**config.mk**
```make
export PLATFORM = asap7
export DESIGN_NAME = mmio_uart_tx_flat
export DESIGN_NICKNAME = d
export VERILOG_FILES = /design/src/rtl/mmio_uart_tx_if.sv /design/src/rtl/mmio_uart_tx.sv /design/src/flat_wrapper.sv
export SDC_FILE = /design/constraint.sdc
export NUM_CORES = 1
export LEC_CHECK = 0
export BUFFER_PORTS_ARGS = -buffer_cell BUFx2_ASAP7_75t_R
export CORE_UTILIZATION = 50
export CORNER = WC
export CTS_CLUSTER_DIAMETER = 15
export DETAILED_ROUTE_END_ITERATION = 6
export HOLD_SLACK_MARGIN = 3.0
export PLACE_DENSITY = 0.82
export SLEW_MARGIN = 30
export SYNTH_ARGS = -nofsm -noshare
export SYNTH_HDL_FRONTEND = slang
export SYNTH_SLANG_ARGS = --single-unit
export TNS_END_PERCENT = 30
```
**constraint.sdc**
```tcl
# times in ps, capacitances in fF
create_clock -name clock -period 650 [get_ports clock]
set_input_delay 32.5 -clock clock [delete_from_list [all_inputs] [get_ports clock]]
set_output_delay 32.5 -clock clock [all_outputs]
set_load 10 [all_outputs]
```
**src/rtl/mmio_uart_tx_if.sv**
```systemverilog
// Data-memory bus bundle shared by the processor and its memory-mapped
// responders (d_mem, mmio_uart_tx).
//   Address   : byte address from the ALU result
//   WriteData : store data (register rt)
//   MemWrite  : store strobe, sampled on the clock edge
//   MemRead   : load strobe, qualifies ReadData
//   ReadData  : combinational load data from the responder
// master: the processor side.  slave: a responder such as the UART.
interface mmio_uart_tx_if;
    logic [31:0] Address;
    logic [31:0] WriteData;
    logic        MemWrite;
    logic        MemRead;
    logic [31:0] ReadData;

    modport master (
        output Address,
        output WriteData,
        output MemWrite,
        output MemRead,
        input  ReadData
    );

    modport slave (
        input  Address,
        input  WriteData,
        input  MemWrite,
        input  MemRead,
        output ReadData
    );
endinterface

```
**src/rtl/mmio_uart_tx.sv**
```systemverilog
// Memory-mapped 8N1 UART transmitter on the data-memory bus.
// Stores to TXDATA queue bytes in a small FIFO; the TX FSM serialises them
// LSB first. ReadData is zero whenever this block is not addressed so the
// top level can OR it with d_mem's ReadData.
// Ports:
//   clock : system clock, rising edge
//   reset : synchronous, active-high
//   bus   : data-memory bus (slave side)
//   tx    : registered serial output, idle high
// Register window (16 bytes at BASE_ADDR, index = Address[3:2]):
//   0 TXDATA : write pushes WriteData[7:0]; reads 0
//   1 STATUS : {16'b0, count[15:8], 4'b0, overflow, empty, full, busy};
//              write with WriteData[3]=1 clears overflow
//   2,3      : reads 0, writes ignored
module mmio_uart_tx #(
    parameter logic [31:0] BASE_ADDR    = 32'hFFFF0000,
    parameter int          CLKS_PER_BIT = 16,
    parameter int          FIFO_DEPTH   = 4
) (
    input  logic           clock,
    input  logic           reset,
    mmio_uart_tx_if.slave  bus,
    output logic           tx
);
    localparam int PW  = $clog2(FIFO_DEPTH);
    localparam int CW  = PW + 1;
    localparam int BCW = $clog2(CLKS_PER_BIT);
    localparam logic [BCW-1:0] BIT_RELOAD = BCW'(CLKS_PER_BIT - 1);

    typedef enum logic [1:0] {IDLE, START, DATA, STOP} state_t;

    // Bus decode
    logic       sel;
    logic [1:0] reg_idx;
    logic       wr_data;
    logic       wr_status;
    logic       unused_bits;

    assign sel         = (bus.Address[31:4] == BASE_ADDR[31:4]);
    assign reg_idx     = bus.Address[3:2];
    assign wr_data     = sel && bus.MemWrite && (reg_idx == 2'd0);
    assign wr_status   = sel && bus.MemWrite && (reg_idx == 2'd1);
    assign unused_bits = ^{bus.Address[1:0], bus.WriteData[31:8]};

    // FIFO state
    logic [7:0]    fifo_mem [FIFO_DEPTH];
    logic [PW-1:0] wr_ptr_q, wr_ptr_d;
    logic [PW-1:0] rd_ptr_q, rd_ptr_d;
    logic [CW-1:0] count_q, count_d;
    logic          overflow_q, overflow_d;
    logic          full, empty, push, pop;

    assign full  = (count_q == CW'(FIFO_DEPTH));
    assign empty = (count_q == '0);
    // Full is taken from the registered count, so a same-cycle pop never
    // makes room for a push.
    assign push  = wr_data && !full;

    // TX state
    state_t         state_q, state_d;
    logic [BCW-1:0] bit_cnt_q, bit_cnt_d;
    logic [2:0]     bit_idx_q, bit_idx_d;
    logic [7:0]     shift_q, shift_d;
    logic           tx_q, tx_d;

    assign tx = tx_q;

    always_ff @(posedge clock) begin
        if (push) begin
            fifo_mem[wr_ptr_q] <= bus.WriteData[7:0];
        end
    end

    always_comb begin
        wr_ptr_d   = push ? wr_ptr_q + 1'b1 : wr_ptr_q;
        rd_ptr_d   = pop  ? rd_ptr_q + 1'b1 : rd_ptr_q;
        count_d    = count_q;
        if (push && !pop) begin
            count_d = count_q + 1'b1;
        end else if (pop && !push) begin
            count_d = count_q - 1'b1;
        end
        overflow_d = overflow_q;
        if (wr_data && full) begin
            overflow_d = 1'b1;
        end else if (wr_status && bus.WriteData[3]) begin
            overflow_d = 1'b0;
        end
    end

    // TX FSM: next state and outputs
    always_comb begin
        state_d   = state_q;
        bit_cnt_d = bit_cnt_q;
        bit_idx_d = bit_idx_q;
        shift_d   = shift_q;
        tx_d      = tx_q;
        pop       = 1'b0;
        case (state_q)
            IDLE: begin
                tx_d = 1'b1;
                if (!empty) begin
                    pop       = 1'b1;
                    shift_d   = fifo_mem[rd_ptr_q];
                    tx_d      = 1'b0;
                    bit_cnt_d = BIT_RELOAD;
                    state_d   = START;
                end
            end
            START: begin
                if (bit_cnt_q == '0) begin
                    tx_d      = shift_q[0];
                    bit_idx_d = 3'd0;
                    bit_cnt_d = BIT_RELOAD;
                    state_d   = DATA;
                end else begin
                    bit_cnt_d = bit_cnt_q - 1'b1;
                end
            end
            DATA: begin
                if (bit_cnt_q == '0) begin
                    bit_cnt_d = BIT_RELOAD;
                    if (bit_idx_q == 3'd7) begin
                        tx_d    = 1'b1;
                        state_d = STOP;
                    end else begin
                        // Shift register always presents the current bit at [0]
                        bit_idx_d = bit_idx_q + 3'd1;
                        shift_d   = {1'b0, shift_q[7:1]};
                        tx_d      = shift_q[1];
                    end
                end else begin
                    bit_cnt_d = bit_cnt_q - 1'b1;
                end
            end
            STOP: begin
                tx_d = 1'b1;
                if (bit_cnt_q == '0) begin
                    state_d = IDLE;
                end else begin
                    bit_cnt_d = bit_cnt_q - 1'b1;
                end
            end
            default: begin
                tx_d    = 1'b1;
                state_d = IDLE;
            end
        endcase
    end

    always_ff @(posedge clock) begin
        if (reset) begin
            wr_ptr_q   <= '0;
            rd_ptr_q   <= '0;
            count_q    <= '0;
            overflow_q <= 1'b0;
            state_q    <= IDLE;
            bit_cnt_q  <= '0;
            bit_idx_q  <= '0;
            shift_q    <= '0;
            tx_q       <= 1'b1;
        end else begin
            wr_ptr_q   <= wr_ptr_d;
            rd_ptr_q   <= rd_ptr_d;
            count_q    <= count_d;
            overflow_q <= overflow_d;
            state_q    <= state_d;
            bit_cnt_q  <= bit_cnt_d;
            bit_idx_q  <= bit_idx_d;
            shift_q    <= shift_d;
            tx_q       <= tx_d;
        end
    end

    // Loads are side-effect free and combinational
    always_comb begin
        bus.ReadData = '0;
        if (sel && bus.MemRead && (reg_idx == 2'd1)) begin
            bus.ReadData = {16'b0, 8'(count_q), 4'b0,
                            overflow_q, empty, full, (state_q != IDLE)};
        end
    end
endmodule

```
**src/flat_wrapper.sv**
```systemverilog
// flat-port wrapper written by rule: the top's interface ports become plain ports
module mmio_uart_tx_flat 
#(
    parameter logic [31:0] BASE_ADDR    = 32'hFFFF0000,
    parameter int          CLKS_PER_BIT = 16,
    parameter int          FIFO_DEPTH   = 4
)
  (clock, reset, tx, bus_Address, bus_WriteData, bus_MemWrite, bus_MemRead, bus_ReadData);
  mmio_uart_tx_if bus_i ();
  input  logic clock;
  input  logic reset;
  output logic tx;
  input wire logic [$bits(bus_i.Address)-1:0] bus_Address;
  input wire logic [$bits(bus_i.WriteData)-1:0] bus_WriteData;
  input wire logic [$bits(bus_i.MemWrite)-1:0] bus_MemWrite;
  input wire logic [$bits(bus_i.MemRead)-1:0] bus_MemRead;
  output wire logic [$bits(bus_i.ReadData)-1:0] bus_ReadData;
  assign bus_i.Address = bus_Address;
  assign bus_i.WriteData = bus_WriteData;
  assign bus_i.MemWrite = bus_MemWrite;
  assign bus_i.MemRead = bus_MemRead;
  assign bus_ReadData = bus_i.ReadData;
  mmio_uart_tx #(.BASE_ADDR(BASE_ADDR), .CLKS_PER_BIT(CLKS_PER_BIT), .FIFO_DEPTH(FIFO_DEPTH)) u_core (.clock(clock), .reset(reset), .bus(bus_i), .tx(tx));
endmodule
```
==> results of run 1 <==
-- routing by layer --
layer | up-vias | routed length (µm) | GRT usage (%)
M1 | 1375 | - | -
M2 | 1685 | 300 | 14.7
M3 | 141 | 352 | 13.5
M4 | 71 | 48 | 1.95
M5 | 0 | 74 | 3.70
M6 | 0 | 0 | 0
M7 | - | 0 | 0
-- Yosys cell counts (all sizes together) --
library cell  instances  area share, %
DFFHQN               60             36
AO21                 47            8.7
BUF                  47            8.6
NOR2                 45            8.2
INV                  43            3.9
NAND2                33            6.0
OA211                17            4.1
AND2                 16            2.9
AND3                 16            2.9
OR3                  13            2.4
OA21                 11            2.3
AND5                  6            3.6
OR4                   6            1.3
AND4                  5            1.1
AOI21                 4           0.97
OAI21                 4           0.97
XNOR2                 4            1.3
AO221                 3           0.91
NAND3                 3            1.0
AOI22                 2           0.60
OAI22                 2           0.60
OR2                   2           0.36
NOR3                  1           0.33
OR5                   1           0.24
TIELO                 1          0.091
XOR2                  1           0.33
-- power groups by stage --
| stage | logic, µW | clock network (µW) | registers, µW |
|---|---|---|---|
| after global placement | 118 | 0 | 127 |
| final | 123 | 71.4 | 122 |
| after CTS | 121 | 71.9 | 123 |
| after detailed placement | 119 | 0 | 127 |
| after floorplan | 121 | 0 | 120 |
| after global routing | 129 | 74.8 | 123 |
-- critical path: cells and delay by family, from the launching register on --
family                 cells  cell delay (ps)
DFF                        1              127
and+or+nand+nor            2              121
buffers and inverters      2               98
AOI/OAI and AO/OA          2              157
-- path summary, 6_finish.rpt --
check	from	endpoint	slack (ps)
setup / recovery	u_core.state_q[1]	u_core.shift_q[4]	118
hold / removal	bus_WriteData[7]	u_core.fifo_mem[0][7]	22
setup reg to reg	u_core.state_q[1]	u_core.shift_q[4]	118
hold reg to reg	u_core.rd_ptr_q[0]	flip-flop	93
-- stage by stage --
step / utilization [%] / cells / area, µm²
6_report: 57.3 / 528 / 54.4
3_5_place_dp: 53.5 / 491 / 50.8
2_1_floorplan: - / 417 / 49.3
3_3_place_gp: 53.5 / 491 / 50.8
5_1_grt: 57.3 / 528 / 54.4
4_1_cts: 56.8 / 524 / 54.0
-- flip-flops by register name, summed over array words and instances, names as in the netlist, named ones only --
signal,cells
u_core.fifo_mem,32
u_core.state_q,2
u_core.rd_ptr_q,2
u_core.count_q,3
u_core.wr_ptr_q,2
u_core.tx,1
u_core.bit_cnt_q,4
u_core.bit_idx_q,3
u_core.overflow_q,1
u_core.shift_q,8
-- layout by cell type, fill, tap and decap left out --
cell type,n
BUFx2,79
DFFHQNx1,59
NOR2x1,45
INVx1,43
AO21x1,41
NAND2x1,33
TIELOx1,25
OA211x2,17
AND2x2,16
AND3x1,16
OR3x1,13
OA21x2,11
AND5x2,6
OR4x1,6
AO21x2,6
XNOR2x2,4
OAI21x1,4
AOI21x1,4
AND4x1,3
NAND3x1,3
AO221x1,3
BUFx10,3
AND4x2,2
OR2x2,2
OAI22x1,2
AOI22x1,2
BUFx6f,2
OR5x1,1
XOR2x2,1
NOR3x1,1
DFFHQNx2,1
BUFx24,1
INVx3,1
-- final cells by class --
cell class | instances | area [µm²]
clock buffer | 15 | 1.85
clock inverter | 1 | 0.0729
fill | 492 | 40.6
inverter | 43 | 1.88
multi-input combinational | 242 | 24.7
sequential | 60 | 17.5
tap | 72 | 2.10
tie | 25 | 1.09
timing repair buffer | 70 | 5.25
-- logic make-up after synthesis --
logic type	Yosys count	share of synthesized area [%]
AO/OA/AOI/OAI	90	19.2
buffers and inverters	90	12.5
XOR/XNOR	5	1.66
AND/OR/NAND/NOR	147	30.3
flip-flops	60	36.3
other	1	0.0907
-- what timing repair did --
action / 4_1_cts / 5_1_grt
hold endpoints to repair: 37 / 5
hold buffers: 17 / 2
gates resized for setup: 0 / 0
==> results.md, run 1 <==
- Critical Path Most Common Cell: INVx1
- Hold Fails Final Rpt: 0
- Slew @ Worst Pin: 211 ps
- Largest net degree at the start of global routing: 33
- P_sw: 106 µW
- Reg power frac: 38.6%
- Final worst clock skew: 8.98 ps
- Hold slack: 21.9 ps
- Setup TNS: 0 ps
- Clock share of power: 22.5%
- Final Max Slew Viols: 0
- Port Buf Inserts: 49
- CP Max Fanout: 17
- CTS max path bufs: 2
- Fmax: 1880 MHz
- Run status: completed
- Synth unique cells: 31
- Fin crit share: 81.9%
- Crit end category: flip-flop
- Layout cell share with drive strength beyond 1: 33.3%
- Die X: 11.8 µm
- Total grt overflow: 0
- Post-layout min period: 532 ps
- CTS Root Cell: BUFx2
- Via Count: 3272
- First-pass GRT wire length: 1.28 mm
- Overall Power: 317 µW
- CP Class: reg2reg
- Pre-CTS setup slack: 127 ps
- Vias in the first global route: 3144
- RSZ-0062 raised after global routing: no
- Mapped Cells: 393
- Pwr dens: 5820 nW/µm²
- Maxcap violations: 0
- Avg Synthesized Cell Area: 0.123 µm²
- Final setup violation count: 0
- WL final: 776 µm
- Detailed Place HPWL: 560 µm
- Seq/Total Area, Yosys: 36.3%
- Row count: 36
- Reg clk slew, reported paths: 50 ps
- CTS tree: done
- Synthesis-to-layout area growth: 12.8%
- Worst-Skew Late Latency: 93 ps
- Starting density of the core: 50.8%
- Num CTS Buffers: 9
- Pleak: 0.647 µW
- Io pins: 101
- First drt pass iteration count: 3
- WHS Path Cells: 4
- Internal power: 210 µW
- Switching Fraction: 33.4%
- Min setup slack post-route: 118 ps
- Slew headroom: 34.2%
- CP max stage cell: DFFHQNx1
- Number of setup buffers added after CTS: 0
- Final Wtd Congestion: 0.491
- Hold Crit Class: in2reg
- Core area: 95.0 µm²
- Comb power frac: 38.9%
- Die height: 11.8 µm
- Cell Area, Synth: 48.2 µm²
- Number of nets in the layout: 519
- R2r worst-path depth: 6
- Synth Warn #: 1
- Htree depth: 3
- Worst ir drop on vdd: 2.47 mV
- GRT Overall Usage: 6.87%
- Starting DRT DRC Count: 66
- Slowest stage delay, CP: 127 ps
- WL per Instance: 1.47 µm
- Vias per inst: 6.20
- CP Cell Sequence: INVx1, AND2x2, INVx1, OAI22x1, AO21x1, AND3x1
- Clock sink total: 60
- CP startpoint kind: flip-flop
- DRT antenna net count: 0
- Required time of the critical path: 718 ps
- Antenna Cells: 0
- DRC viols: 0
- Die area: 140 µm²
- Critical Path AT: 600 ps
- Post-synthesis register bit count: 60
(Power assumes the default switching activity.)
==> run 2: changes to the inputs <==
==> constraint.sdc (replaced) <==
# times in ps, capacitances in fF
create_clock -name clock -period 505 [get_ports clock]
set_input_delay 25.25 -clock clock [delete_from_list [all_inputs] [get_ports clock]]
set_output_delay 25.25 -clock clock [all_outputs]
set_load 10 [all_outputs]
==> results.md, run 2 (synthesized netlist as in run 1, its figures left out) <==
- Crit end category: primary output (was flip-flop)
- Number of nets in the layout: 528 (was 519)
- Post-layout min period: 454 ps
- Detailed Place HPWL: 592 µm (was 560 µm)
- CTS tree: done (unchanged)
- Internal power: 247 µW (was 210 µW)
- Vias in the first global route: 3349 (was 3144)
- CP Class: reg2out (was reg2reg)
- Via Count: 3370 (was 3272)
- CP max stage cell: DFFHQNx1 (unchanged)
- Setup TNS: 0 ps (unchanged)
- Critical Path Most Common Cell: BUFx2 (was INVx1)
- Comb power frac: 42.1% (was 38.9%)
- Worst ir drop on vdd: 2.42 mV (was 2.47 mV)
- Dpl cell area: 51.2 µm² (was 50.8 µm²)
- Final setup violation count: 0 (unchanged)
- WL per Instance: 1.53 µm (was 1.47 µm)
- Post-layout instance area: 54.6 µm² (was 54.4 µm²)
- WL final: 822 µm (was 776 µm)
- Hold Fails Final Rpt: 0 (unchanged)
- Num CTS Buffers: 9 (unchanged)
- CTS max path bufs: 2 (unchanged)
- Total grt overflow: 0 (unchanged)
- CP startpoint kind: flip-flop (unchanged)
- Worst-Skew Late Latency: 98 ps (was 93 ps)
- Hold Crit Class: in2reg (unchanged)
- Max FFs per register: 32 (unchanged)
- WHS Path Cells: 4 (unchanged)
- Reg clk slew, reported paths: 55 ps (was 50 ps)
- Row count: 36 (unchanged)
- Htree depth: 3 (unchanged)
- Fin crit share: 89.9%
- First-pass GRT wire length: 1.34 mm (was 1.28 mm)
- Io pins: 101 (unchanged)
- Fmax: 2200 MHz
- Starting DRT DRC Count: 61 (was 66)
- Most frequent cells in the layout: BUFx2 (86), DFFHQNx1 (59), NOR2x1 (45) (was BUFx2 (79), DFFHQNx1 (59), NOR2x1 (45))
- Crit path buffers/inverters: 3 (was 2)
- Largest net degree at the start of global routing: 33 (unchanged)
- Uppermost routed layer: M5 (unchanged)
- Switching Fraction: 36.9% (was 33.4%)
- Pre-CTS setup slack: 49.4 ps (was 127 ps)
- GRT Overall Usage: 7.26% (was 6.87%)
- Die height: 11.8 µm (unchanged)
- M3 Routed Length: 398 µm (was 352 µm)
- CTS Root Cell: BUFx2 (unchanged)
- Core area: 95.0 µm² (unchanged)
- Clock share of power: 18.4% (was 22.5%)
- First drt pass iteration count: 4 (was 3)
- Slowest stage delay, CP: 126 ps (was 127 ps)
- Post-route insts no fill: 537 (was 528)
- Slew @ Worst Pin: 206 ps (was 211 ps)
- Port Buf Inserts: 49 (unchanged)
- Reg power frac: 39.5% (was 38.6%)
- Slew headroom: 35.7% (was 34.2%)
- P_sw: 145 µW (was 106 µW)
- Die area: 140 µm² (unchanged)
- Run status: completed (unchanged)
- Most common cell after layout, fill and taps aside: BUFx2 (unchanged)
- Required time of the critical path: 480 ps (was 718 ps)
- Maxcap violations: 0 (unchanged)
- CP Cell Sequence: AND3x1, BUFx2, INVx1, NOR2x1, BUFx2 (was INVx1, AND2x2, INVx1, OAI22x1, AO21x1, AND3x1)
- Final Max Slew Viols: 0 (unchanged)
- Layout cell share with drive strength beyond 1: 34.6% (was 33.3%)
- Pleak: 0.646 µW (was 0.647 µW)
- Family with the most delay on the worst path: buffers and inverters (was compound AO/OA/AOI/OAI gates)
- DR WL M4: 53 µm (was 48 µm)
- Critical Path AT: 429 ps (was 600 ps)
- Largest register by flop count: u_core.fifo_mem (unchanged)
- Vias per inst: 6.28 (was 6.20)
- Worst path depth: 5 (was 6)
- Min setup slack post-route: 50.9 ps (was 118 ps)
- CP Max Fanout: 7 (was 17)
- Die X: 11.8 µm (unchanged)
- DRC viols: 0 (unchanged)
- Synthesis-to-layout area growth: 13.1% (was 12.8%)
- Clock sink total: 60 (unchanged)
- Antenna Cells: 0 (unchanged)
- Top flop regs: u_core.fifo_mem: 32 flops, u_core.shift_q: 8 flops, u_core.bit_cnt_q: 4 flops (unchanged)
- Pwr dens: 7210 nW/µm² (was 5820 nW/µm²)
- R2r worst-path depth: 5 (was 6)
- DRT antenna net count: 0 (unchanged)
- Starting density of the core: 50.8% (unchanged)
- RSZ-0062 raised after global routing: no (unchanged)
- Routed M2 length: 296 µm (was 300 µm)
- Final Wtd Congestion: 0.505 (was 0.491)
- Final worst clock skew: 11.2 ps (was 8.98 ps)
- Cells after DPL: 496 (was 491)
-- run 2: power by group through the flow --
stage               sequential [µW]  clock, µW  combinational, µW
floorplan                       155          0                156
CTS                             157       72.4                163
global placement                161          0                158
detailed placement              162          0                160
global route                    157       76.7                173
finish                          155       72.3                166
-- run 2: layout make-up --
type | instances | area [µm²]
clock buffers | 10 | 0.860
clock inverters | 6 | 0.569
fillers | 515 | 40.4
inverters | 43 | 1.88
multi-input cells | 242 | 24.7
flip-flops and latches | 60 | 17.5
well taps | 72 | 2.10
tie cells | 25 | 1.09
repair buffers | 79 | 5.90
-- run 2: final timing paths --
| kind | startpoint | end | slack [ps] |
|---|---|---|---|
| worst max-delay path | u_core.count_q[0] | bus_ReadData[2] | 51 |
| worst min-delay path | bus_WriteData[4] | u_core.fifo_mem[0][4] | 12 |
| worst max register to register | u_core.state_q[0] | u_core.shift_q[6] | 58 |
| worst min register to register | u_core.shift_q[0] | u_core.shift_q[0] | 97 |
-- run 2: tightest hold or removal path, delay by kind of cell --
family,cells,cell delay [ps]
AO/OA/AOI/OAI,1,32
buffers and inverters,3,80
-- run 2: routing by layer --
metal,track usage [%],up-vias
M1,-,1393
M2,14.2,1755
M3,15.3,145
M4,2.18,77
M5,3.92,0
M6,0,0
M7,0,-
-- run 2: metrics by stage --
step / utilization, % / total power [µW] / hold slack, ps
2_1_floorplan: - / 311 / 38.0
3_3_place_gp: 53.9 / 319 / 70.0
3_5_place_dp: 53.9 / 322 / 70.2
4_1_cts: 56.8 / 392 / 6.77
5_1_grt: 57.4 / 407 / 4.57
6_report: 57.4 / 393 / 11.9
-- run 2: what timing repair did --
| action | 4_1_cts | 5_1_grt |
|---|---|---|
| hold buffers | 19 | 4 |
| endpoints found under the hold margin | 38 | 8 |
| gates resized for setup | 0 | 0 |
| setup buffers | 0 | 0 |
==> run 3: changes to the inputs <==
--- a/config.mk
+++ b/config.mk
@@ -6,12 +6,12 @@
 export NUM_CORES = 1
 export LEC_CHECK = 0
 export BUFFER_PORTS_ARGS = -buffer_cell BUFx2_ASAP7_75t_R
-export CORE_UTILIZATION = 50
+export CORE_UTILIZATION = 54
 export CORNER = WC
 export CTS_CLUSTER_DIAMETER = 15
 export DETAILED_ROUTE_END_ITERATION = 6
 export HOLD_SLACK_MARGIN = 3.0
-export PLACE_DENSITY = 0.82
+export PLACE_DENSITY = 0.87
 export SLEW_MARGIN = 30
 export SYNTH_ARGS = -nofsm -noshare
 export SYNTH_HDL_FRONTEND = slang
==> results.md, run 3 (synthesized netlist as in run 1, its figures left out) <==
- Run status: completed (unchanged)
- Switching Fraction: 32.6% (was 36.9%)
- Overall Power: 435 µW (was 393 µW)
- Final Util: 63.7% (was 57.4%)
- Htree depth: 3 (unchanged)
- DRC viols: 0 (unchanged)
- Slew @ Worst Pin: 209 ps (was 206 ps)
- Clock sink total: 60 (unchanged)
- Number of nets in the layout: 522 (was 528)
- Internal power: 292 µW (was 247 µW)
- Pleak: 0.658 µW (was 0.646 µW)
- Max FFs per register: 32 (unchanged)
- CP Class: reg2reg (was reg2out)
- Setup slack, reg-to-reg: 46 ps (was 58 ps)
- First drt pass iteration count: 4 (unchanged)
- Hold Crit Class: in2reg (unchanged)
- Die height: 11.5 µm (was 11.8 µm)
- Comb power frac: 37.1% (was 42.1%)
- Crit path from: u_core.state_q[1] (was u_core.count_q[0])
- First-pass GRT wire length: 1.40 mm (was 1.34 mm)
- Post-layout min period: 459 ps (was 454 ps)
- Starting DRT DRC Count: 43 (was 61)
- Final worst clock skew: 8.99 ps (was 11.2 ps)
- CTS max path bufs: 2 (unchanged)
- Worst r2r dst: u_core.shift_q[5] (was u_core.shift_q[6])
- Post-layout instance area: 54.9 µm² (was 54.6 µm²)
- Detailed Place HPWL: 591 µm (was 592 µm)
- P_sw: 142 µW (was 145 µW)
- Io pins: 101 (unchanged)
- Vias per inst: 6.35 (was 6.28)
- Final Max Slew Viols: 0 (unchanged)
- Post-route insts no fill: 527 (was 537)
- WL per Instance: 1.57 µm (was 1.53 µm)
- Die X: 11.5 µm (was 11.8 µm)
- Most common cell after layout, fill and taps aside: BUFx2 (unchanged)
- Final Wtd Congestion: 0.509 (was 0.505)
- Fin crit share: 90.9% (was 89.9%)
- Starting density of the core: 55.9% (was 50.8%)
- WL final: 830 µm (was 822 µm)
- DRT antenna net count: 0 (unchanged)
- Hold Fails Final Rpt: 0 (unchanged)
- Worst ir drop on vdd: 3.68 mV (was 2.42 mV)
- Largest register by flop count: u_core.fifo_mem (unchanged)
- Pwr dens: 7920 nW/µm² (was 7210 nW/µm²)
- Largest net degree at the start of global routing: 32 (was 33)
- CTS tree: done (unchanged)
- Most frequent cells in the layout: BUFx2 (83), DFFHQNx1 (59), NOR2x1 (45) (was BUFx2 (86), DFFHQNx1 (59), NOR2x1 (45))
- Fmax: 2180 MHz (was 2200 MHz)
- Port Buf Inserts: 49 (unchanged)
- Core area: 86.3 µm² (was 95.0 µm²)
- CP Max Fanout: 15 (was 7)
- Final setup violation count: 0 (unchanged)
- Reg power frac: 36.4% (was 39.5%)
- Die area: 131 µm² (was 140 µm²)
- Required time of the critical path: 576 ps (was 480 ps)
- Fill cell count: 432 (was 515)
- Row count: 34 (was 36)
- Reg2reg start: u_core.state_q[1] (was u_core.state_q[0])
- CP endpoint: u_core.shift_q[5] (was bus_ReadData[2])
- CP startpoint kind: flip-flop (unchanged)
- RSZ-0062 raised after global routing: no (unchanged)
- Clock share of power: 26.5% (was 18.4%)
- Layout cell share with drive strength beyond 1: 33.8% (was 34.6%)
- Cells after DPL: 492 (was 496)
- Num CTS Buffers: 9 (unchanged)
- Critical Path AT: 530 ps (was 429 ps)
- Via Count: 3346 (was 3370)
- Vias in the first global route: 3336 (was 3349)
- GRT Overall Usage: 7.99% (was 7.26%)
- Maxcap violations: 0 (unchanged)
- R2r worst-path depth: 5 (unchanged)
- Total grt overflow: 0 (unchanged)
- Setup TNS: 0 ps (unchanged)
- Reg clk slew, reported paths: 50 ps (was 55 ps)
- Top flop regs: u_core.fifo_mem: 32 flops, u_core.shift_q: 8 flops, u_core.bit_cnt_q: 4 flops (unchanged)
- CTS Root Cell: BUFx2 (unchanged)
- Crit end category: flip-flop (was primary output)
- Antenna Cells: 0 (unchanged)
- Synthesis-to-layout area growth: 13.8% (was 13.1%)
- Worst-Skew Late Latency: 95 ps (was 98 ps)
- Post-CTS sizing: 0 (unchanged)
- Slew headroom: 34.7% (was 35.7%)
- Dpl cell area: 51.1 µm² (was 51.2 µm²)
run 3: area by class of cell:
| class | count | area [µm²] | area share [%] |
|---|---|---|---|
| flip-flops and latches | 60 | 17.5 | 31.9 |
| clock inverters | 1 | 0.117 | 0.212 |
| multi-input cells | 242 | 24.7 | 44.9 |
| well taps | 68 | 1.98 | 3.61 |
| inverters | 43 | 1.88 | 3.42 |
| repair buffers | 73 | 5.32 | 9.69 |
| tie cells | 25 | 1.09 | 1.99 |
| clock buffers | 15 | 2.36 | 4.30 |
run 3: worst min path at each step:
stage | start | endpoint | cells past startpoint
after global placement | bus_WriteData[4] | u_core.fifo_mem[0][4] | 2
after CTS | bus_WriteData[7] | u_core.fifo_mem[0][7] | 4
after detailed placement | bus_WriteData[1] | u_core.fifo_mem[3][1] | 2
after floorplan | bus_WriteData[0] | u_core.fifo_mem[0][0] | 1
final | bus_WriteData[7] | u_core.fifo_mem[0][7] | 4
after global routing | bus_WriteData[7] | u_core.fifo_mem[0][7] | 4
run 3: metal layers:
| metal | GRT usage, % | wire (µm) | up-vias |
|---|---|---|---|
| M7 | 0 | 0 | - |
| M4 | 1.83 | 54 | 72 |
| M3 | 17.1 | 412 | 156 |
| M1 | - | - | 1381 |
| M2 | 15.5 | 292 | 1737 |
| M6 | 0 | 0 | 0 |
| M5 | 4.42 | 71 | 0 |
run 3: worst max-delay path, cell delays in order (launching register included):
cell,delay (ps)
DFFHQNx1,126
NAND2x1,60
NOR2x1,50
OAI22x1,107
AO21x1,52
AND3x1,37
run 3: metrics by stage:
step           hold slack (ps)  worst slack, ps
2_1_floorplan             38.0             75.0
4_1_cts                   7.49             46.4
6_report                  10.5             46.0
3_3_place_gp              70.1             51.3
5_1_grt                   3.13             30.4
3_5_place_dp              70.3             46.1
run 3: power groups by stage:
stage	sequential, µW	combinational [µW]	clock [µW]
2_1_floorplan	155	156	0
3_3_place_gp	163	156	0
3_5_place_dp	163	159	0
4_1_cts	158	162	115
5_1_grt	160	169	119
6_report	158	161	115
run 3: repair_timing:
action,in CTS,in global routing
endpoints found under the hold margin,38,0
endpoints found under the setup margin,0,0
setup buffers,0,0
hold buffers,19,0
